### config.mk
export PLATFORM = ihp-sg13g2
export DESIGN_NAME = input_view_sequencer
export DESIGN_NICKNAME = d
export VERILOG_FILES = /design/src/rtl/input_view_sequencer.sv
export SDC_FILE = /design/constraint.sdc
export NUM_CORES = 1
export LEC_CHECK = 0
export ABC_CLOCK_PERIOD_IN_PS = 2900
export BUFFER_PORTS_ARGS = -buffer_cell sg13g2_buf_1
export CAP_MARGIN = 0
export CORE_MARGIN = 20
export CORE_UTILIZATION = 29
export DETAILED_ROUTE_END_ITERATION = 7
export SYNTH_ARGS = -nofsm -noshare
export SYNTH_HDL_FRONTEND = slang
export SYNTH_SLANG_ARGS = --single-unit
### constraint.sdc
create_clock -name clk -period 2.9 [get_ports clk]
set_input_delay 0.145 -clock clk [delete_from_list [all_inputs] [get_ports clk]]
set_output_delay 0.145 -clock clk [all_outputs]
set_load 0.05 [all_outputs]
### src/rtl/input_view_sequencer.sv
// input_view_sequencer
//   Captures one byte plus a 5-bit view mask, then streams the enabled views of
//   that byte one per handshake, lowest view index first.
//
// Ports
//   clk, rst                       clock, synchronous active-high reset
//   in_data, in_mask, in_valid     upstream byte + view select
//   in_ready                       capture possible this cycle
//   flush                          synchronous abort of the current byte
//   out_data, out_view, out_last   current view value, index, last-of-byte flag
//   out_valid, out_ready           downstream handshake
//   busy                           high while emitting views
//   byte_count, drop_count         completed bytes / zero-mask bytes (wrapping)
module input_view_sequencer #(
    parameter int unsigned CNT_W = 8
) (
    input  logic             clk,
    input  logic             rst,
    input  logic [7:0]       in_data,
    input  logic [4:0]       in_mask,
    input  logic             in_valid,
    output logic             in_ready,
    input  logic             flush,
    output logic [7:0]       out_data,
    output logic [2:0]       out_view,
    output logic             out_last,
    output logic             out_valid,
    input  logic             out_ready,
    output logic             busy,
    output logic [CNT_W-1:0] byte_count,
    output logic [CNT_W-1:0] drop_count
);

    typedef enum logic [0:0] {StIdle, StEmit} state_t;

    state_t             state_q, state_d;
    logic [7:0]         data_q, data_d;
    logic [4:0]         mask_q, mask_d;
    logic [7:0]         out_data_q, out_data_d;
    logic [2:0]         out_view_q, out_view_d;
    logic               out_last_q, out_last_d;
    logic               out_valid_q, out_valid_d;
    logic [CNT_W-1:0]   byte_count_q, byte_count_d;
    logic [CNT_W-1:0]   drop_count_q, drop_count_d;

    logic               capture;
    logic               xfer;
    logic [7:0]         src_data;
    logic [4:0]         search_mask;
    logic [2:0]         next_view;
    logic               next_last;

    function automatic logic [7:0] view_of(input logic [7:0] d, input logic [2:0] v);
        logic [7:0] r;
        case (v)
            3'd0:    r = {7'b0, d[3]};
            3'd1:    r = {4'b0, d[5:2]};
            3'd2:    r = d;
            3'd3:    r = {d[5:0], 2'b00};
            3'd4:    r = {4'b0, d[7:4]};
            default: r = 8'h00;
        endcase
        return r;
    endfunction

    assign in_ready = (state_q == StIdle) && !rst && !flush;
    assign capture  = in_valid && in_ready;
    assign xfer     = out_valid_q && out_ready;

    // In IDLE the search runs over the incoming mask; in EMIT over the latched
    // mask restricted to views strictly above the one currently presented.
    always_comb begin
        search_mask = 5'b0;
        src_data    = data_q;
        if (state_q == StIdle) begin
            search_mask = in_mask;
            src_data    = in_data;
        end else begin
            for (int i = 0; i < 5; i++) begin
                if (i > int'(out_view_q)) search_mask[i] = mask_q[i];
            end
        end
    end

    // Lowest enabled view in search_mask, and whether anything lies above it.
    always_comb begin
        next_view = 3'd0;
        next_last = 1'b1;
        for (int i = 4; i >= 0; i--) begin
            if (search_mask[i]) next_view = 3'(i);
        end
        for (int i = 0; i < 5; i++) begin
            if (search_mask[i] && i > int'(next_view)) next_last = 1'b0;
        end
    end

    always_comb begin
        state_d      = state_q;
        data_d       = data_q;
        mask_d       = mask_q;
        out_data_d   = out_data_q;
        out_view_d   = out_view_q;
        out_last_d   = out_last_q;
        out_valid_d  = out_valid_q;
        byte_count_d = byte_count_q;
        drop_count_d = drop_count_q;

        if (flush) begin
            state_d     = StIdle;
            out_valid_d = 1'b0;
            out_last_d  = 1'b0;
            // A final view that still completes its handshake finishes the byte.
            if (xfer && out_last_q) byte_count_d = byte_count_q + 1'b1;
        end else begin
            unique case (state_q)
                StIdle: begin
                    if (capture) begin
                        if (in_mask == 5'b0) begin
                            drop_count_d = drop_count_q + 1'b1;
                        end else begin
                            state_d     = StEmit;
                            data_d      = in_data;
                            mask_d      = in_mask;
                            out_valid_d = 1'b1;
                            out_view_d  = next_view;
                            out_data_d  = view_of(src_data, next_view);
                            out_last_d  = next_last;
                        end
                    end
                end
                StEmit: begin
                    if (xfer) begin
                        if (out_last_q) begin
                            state_d      = StIdle;
                            out_valid_d  = 1'b0;
                            out_last_d   = 1'b0;
                            byte_count_d = byte_count_q + 1'b1;
                        end else begin
                            out_view_d = next_view;
                            out_data_d = view_of(src_data, next_view);
                            out_last_d = next_last;
                        end
                    end
                end
                default: state_d = StIdle;
            endcase
        end
    end

    always_ff @(posedge clk) begin
        if (rst) begin
            state_q      <= StIdle;
            data_q       <= 8'h00;
            mask_q       <= 5'b0;
            out_data_q   <= 8'h00;
            out_view_q   <= 3'd0;
            out_last_q   <= 1'b0;
            out_valid_q  <= 1'b0;
            byte_count_q <= '0;
            drop_count_q <= '0;
        end else begin
            state_q      <= state_d;
            data_q       <= data_d;
            mask_q       <= mask_d;
            out_data_q   <= out_data_d;
            out_view_q   <= out_view_d;
            out_last_q   <= out_last_d;
            out_valid_q  <= out_valid_d;
            byte_count_q <= byte_count_d;
            drop_count_q <= drop_count_d;
        end
    end

    assign out_data   = out_data_q;
    assign out_view   = out_view_q;
    assign out_last   = out_last_q;
    assign out_valid  = out_valid_q;
    assign busy       = (state_q == StEmit);
    assign byte_count = byte_count_q;
    assign drop_count = drop_count_q;

endmodule

==> results of run 1 <==
[path summary, 6_finish.rpt]
kind | from | to | slack (ps) | cells past startpoint
setup / recovery | busy | out_data[3] | 1260 | 8
hold / removal | in_data[2] | data_q[2] | 90 | 3
setup reg to reg | busy | out_data[3] | 1260 | 8
hold reg to reg | data_q[2] | data_q[2] | 300 | 2
[layer usage]
metal / vias up / routed length (um) / track usage
Metal1: 1162 / - / -
Metal5: - / 0 / 0
Metal2: 974 / 4631 / 0.1215
Metal3: 53 / 3986 / 0.07168
Metal4: 0 / 281 / 0
[flip-flops by register name, indices dropped and copies added, names as in the netlist]
register    count
out_last        1
data_q          8
mask_q          4
out_valid       1
byte_count      8
drop_count      8
busy            1
out_data        8
out_view        3
[per-stage QoR]
stage | hold slack, ps | utilization
3_5_place_dp | 291.2 | 0.3468
5_1_grt | 80.42 | 0.3583
4_1_cts | 84.42 | 0.3583
3_3_place_gp | 288.2 | 0.3468
6_report | 91.44 | 0.3583
2_1_floorplan | 250.8 | -
[cell families after synthesis]
logic type | after synthesis | share of synthesized area
multiplexers | 5 | 0.02103
AND/OR/NAND/NOR | 126 | 0.2502
buffers and inverters | 24 | 0.04037
XOR/XNOR | 15 | 0.05047
AO/OA/AOI/OAI | 69 | 0.1593
other | 1 | 0.001682
flip-flops | 42 | 0.4769
[cell usage in the layout, fill, tap and decap left out, types with 2 or more instances in the layout]
cell      synthesis  routed
nand2b_1          3       3
nand2_1          42      42
tiehi             1      42
nand3_1          13      13
a22oi_1           9       9
xor2_1            8       8
buf_4             1       9
nor4_1            3       3
o21ai_1          18      18
dfrbpq_1         42      42
nor2_1           27      27
nor3_1            8       8
a221oi_1          3       3
nor2b_1           6       6
xnor2_1           7       7
a21oi_1          31      31
a21o_1            8       8
mux2_1            5       5
nor2_2            3       3
or2_1             2       2
and2_1            7       7
nor3_2            2       2
buf_1             7      61
inv_1            10      16
nand4_1           6       6
[worst min-delay path: stages]
cell and delay, ps:
buf_1 60, nand2_1 30, a21oi_1 50
[area by class of cell]
class	instances	area [sq um]	area share
flip-flops and latches	42	2058	0.4036
tie cells	42	304.8	0.05979
clock inverters	6	32.66	0.006406
repair buffers	61	442.7	0.08683
inverters	10	54.43	0.01068
clock buffers	9	130.6	0.02562
multi-input cells	215	2076	0.4071
[Yosys cell counts (7+ instances only)]
library cell	number	area share
buf_1	7	0.012
o21ai_1	18	0.038
xor2_1	8	0.027
a21oi_1	31	0.065
nand3_1	13	0.027
nor3_1	8	0.017
a21o_1	8	0.024
nor2_1	27	0.045
a22oi_1	9	0.023
inv_1	10	0.013
xnor2_1	7	0.024
nand2_1	42	0.071
dfrbpq_1	42	0.48
and2_1	7	0.015
[report_power, final]
group | internal (mW) | total, mW | switching [mW]
Sequential | 0.795 | 0.801 | 0.00517
Clock | 0.120 | 0.257 | 0.137
Combinational | 0.0255 | 0.0871 | 0.0616
==> results by group, run 1 <==
Run
  – Max-Cap Viols: 0

Synth
  – Synth Area per Inst: about 15 sq um
  – Sequential share of the synthesized area: 0.4769
  – Synthesized area: 4315 sq um
  – Synth Flop Type: dfrbpq_1
  – Ys Warns: 1
  – Gate Count Post-Synth: about 280
  – Cell variety after synth: 30
  – Synth Register Bits: 42

Floorplanning
  – Tapcells: 0
  – Core ar.: 14230 sq um
  – Full die area: roughly 26000 sq um
  – Core Rows: 31
  – Die height: 162.0 um
  – Ports: slightly below 50
  – Horiz. Die Dim: 162.0 um
  – Initial core utilization: 0.3032

Global route
  – Largest net degree at the start of global routing: 9
  – Tot GR Track Use: 0.04681
  – GRT overflow: 0
  – First-pass GRT wire length: 13.84 mm
  – Vias in the first global route: 2202
  – Antenna violations before repair: 0

Timing
  – FMAX: about 600 MHz
  – Slew headroom: 0.8438
  – Final worst clock skew: around 4.2 ps
  – Final Cycle Share: 0.5651
  – Setup TNS: 0 ps
  – RSZ-0062 raised after global routing: no
  – Max-fanout violation count: 0
  – Tmin final: around 1600 ps
  – Setup ws final: 1261 ps
  – Final setup violation count: 0
  – Max-slew violation count: 0
  – Count of final hold-check violations: 0
  – Worst slew pin tran: 391.6 ps

Final layout
  – Area delta synth->final: 18.17%
  – Diodes inserted: 0
  – Post-route insts no fill: 385
  – Design area: 5098 sq um
  – Filler cell count: 950
  – Layout cell share with drive strength beyond 1: 0.04156
  – Final nets: 399

Placement
  – Area after DPL: 4935 sq um
  – GP Congestion: about 0.50
  – Pre-CTS WS: roughly 1300 ps
  – Hpwl dp: 7.206 mm
  – Inst Count DP: 370
  – PortBufs: 48

Setup path
  – Crit end category: register
  – Max incr delay on CP: between 200 and 250 ps
  – Req. time, crit path: 3020 ps
  – Startpoint types: register
  – Cell repeated most along the worst path: buf_1
  – CP cell instances: buf_1, buf_1, buf_1, buf_1, mux2_1, a22oi_1, o21ai_1, a21o_1
  – Cell family contributing the most delay on the critical path: buffers and inverters
  – Worst Path Arrival: 1760 ps
  – Crit Path Category: register to register
  – CP bufs+invs: 4
  – Maximum net fanout on the critical path: 8
  – Slowest-stage cell, CP: dfrbpq_1

Drt
  – Routed Antenna Nets: 0
  – WL final: 8.899 mm
  – Drt pass-1 iters: 4
  – Vias: 2189
  – Drt wl/cell: 23.11 um
  – Number of remaining DRC errors: 0
  – Drt initial violations: 76
  – Vias per std cell: around 5.7

Clock tree
  – CTS tree: built
  – CTS root buffer: buf_4
  – Setup Fix Bufs, Post-CTS: 0
  – Clock slew seen by the registers of the worst setup and hold paths: 50 ps
  – Clk sinks: 42
  – # resized after CTS: 0
  – CTS max path bufs: 2
  – Cts hold-fix bufs: 0
  – H-tree Lvls: 3
  – CTS buffer count: 9
  – Worst skew pair latency: between 200 and 250 ps

Pwr
  – Leak: 579.2 nW
  – Total power: 1.145 mW
  – PD cells: 224.6 nW/um^2
  – Peak supply drop: around 2.1 mV

Status
  – Outcome: completed

Worst hold path
  – Worst hold path type: primary input to register
No activity file was read; power rests on OpenSTA's default activity.
==> run 2, diff against run 1 <==
- ABC_CLOCK_PERIOD_IN_PS: 2900 -> 1550
- clock period: 2.9 -> 1.55 ns (I/O delays scaled with it)
==> run 2 against run 1 <==
First-iteration DRC count up 2.6%. Via count stayed put. Critical path depth fell by 1. Hold slack lost 62 ps. Sequential share of layout area fell by 0.48 points. Critical endpoint is now out_data[5]. Largest power group unchanged.
==> results by group, run 2 (same netlist as run 1, synthesis figures left out) <==
Status
  – Outcome: completed

Pwr
  – PD cells: 416.8 nW/um^2
  – Peak supply drop: 5.494 mV
  – Leak: 574.8 nW

Setup path
  – Crit end category: register
  – Reg2reg start: busy
  – Reg2reg setup slack: 160 ps
  – Worst r2r path cells: 7
  – Critical Path Sink: out_data[5]
  – Maximum net fanout on the critical path: 8
  – Req. time, crit path: ~1700 ps
  – Crit Path Category: register to register
  – Worst setup path startpoint: busy
  – Worst Path Arrival: 1490 ps
  – Startpoint types: register
  – FF-to-FF End: out_data[5]

Worst hold path
  – Hold Crit Start: in_data[4]
  – Worst hold path type: primary input to register

Clock tree
  – CTS root buffer: buf_4
  – Clock slew seen by the registers of the worst setup and hold paths: around 50 ps
  – Clk sinks: 42
  – CTS tree: built
  – Worst skew pair latency: 240 ps
  – CTS max path bufs: 2
  – CTS buffer count: 9
  – # resized after CTS: 0
  – H-tree Lvls: 3

Timing
  – FMAX: between 700 and 800 MHz
  – Setup TNS: 0 ps
  – Final worst clock skew: 10.34 ps
  – Max-fanout violation count: 0
  – Slew headroom: 0.8510
  – Final Cycle Share: 0.8980
  – Count of final hold-check violations: 0
  – RSZ-0062 raised after global routing: no
  – Max-slew violation count: 0
  – Setup ws final: 158.1 ps
  – Final setup violation count: 0
  – Worst slew pin tran: 373.5 ps
  – Tmin final: 1392 ps

Placement
  – Area after DPL: approximately 5000 sq um
  – Hpwl dp: around 7.2 mm
  – PortBufs: 48
  – Pre-CTS WS: 196.6 ps
  – GP Congestion: approximately 0.50

Drt
  – WL final: 8.858 mm
  – Vias per std cell: 5.584
  – Routed Antenna Nets: 0
  – Drt pass-1 iters: 4
  – Vias: 2189
  – Wire length on Metal2: between 4 and 5 mm
  – Drt initial violations: 78
  – WL Metal3: about 3.8 mm
  – Number of remaining DRC errors: 0
  – Metal4 wire len: 177 um
  – Drt wl/cell: 22.60 um

Floorplanning
  – Full die area: 26240 sq um
  – Ports: 49
  – Core Rows: 31
  – Horiz. Die Dim: 162.0 um
  – Tapcells: 0
  – Initial core utilization: 0.3032
  – Die height: 162.0 um
  – Core ar.: approximately 14000 sq um

Run
  – Max-Cap Viols: 0

Global route
  – GRT overflow: 0
  – Tot GR Track Use: 0.04810
  – Largest net degree at the start of global routing: 9
  – Vias in the first global route: between 2000 and 2500
  – Antenna violations before repair: 0
  – First-pass GRT wire length: 14.14 mm

Final layout
  – Final nets: 406
  – Filler cell count: 960
  – Commonest non-fill, non-tap cells in the layout: buf_1 (66), nand2_1 (42), dfrbpq_1 (42), tiehi (42), a21oi_1 (31)
  – Most common cell after layout, fill and taps aside: buf_1
  – Diodes inserted: 0
  – Layout cell share with drive strength beyond 1: 0.04337
  – Design area: 5160 sq um
  – Area delta synth->final: 19.60%
  – Final Util: 0.3626
==> run 2: changes by cell type in the layout (fill, tap and decap cells not counted) <==
cell / change
dlygate4sd3_1: +1
buf_2: +1
buf_1: +5
==> run 2: timing repair <==
action / in CTS / in global routing
setup buffers: 0 / 0
hold endpoints to repair: 0 / 1
hold buffers: 0 / 1
==> run 2: area by class of cell <==
cell class	instances	area, sq um	area share
Inverter	10	54.43	0.01055
Clock buffer	9	130.6	0.02532
Tie cell	42	304.8	0.05907
Clock inverter	6	32.66	0.006329
Sequential cell	42	2058	0.3987
Multi-Input combinational cell	215	2076	0.4023
Timing Repair Buffer	68	504.4	0.09775
==> run 2: power breakdown <==
group / internal (mW) / switching [mW] / total, mW
registers: 1.49 / 0.00941 / 1.50
logic: 0.0511 / 0.117 / 0.168
clock network: 0.225 / 0.260 / 0.485
total: 1.76 / 0.386 / 2.15
==> run 2: routing by layer <==
metal / track usage / vias up / part of all wire
Metal3: 0.07194 / 46 / 0.43
Metal4: 0 / 2 / 0.020
Metal2: 0.1270 / 966 / 0.55
Metal5: 0 / - / 0.00056
Metal1: - / 1175 / -
==> run 2: worst min-delay path by stage <==
stage | endpoint | slack, ps | cells past startpoint
final | data_q[4] | 30 | 3
after global routing | data_q[1] | 4 | 3
after CTS | data_q[5] | 10 | 3
after detailed placement | data_q[5] | 270 | 3
after global placement | data_q[6] | 270 | 3
after floorplan | data_q[0] | 180 | 2
==> run 2: critical path: stages, from the launching register on <==
cell and delay, ps:
dfrbpq_1 250, buf_1 150, buf_1 190, nand3_1 130, nand2_1 90, and4_1 230
a22oi_1 100, a21oi_1 120
==> run 2: per-stage QoR <==
stage,cells,power [mW],hold WS (ps)
global placement,376,1.679,271.8
floorplan,323,1.627,183.3
CTS,391,2.167,9.591
global route,392,2.237,4.186
detailed placement,376,1.682,266.9
finish,392,2.151,29.00
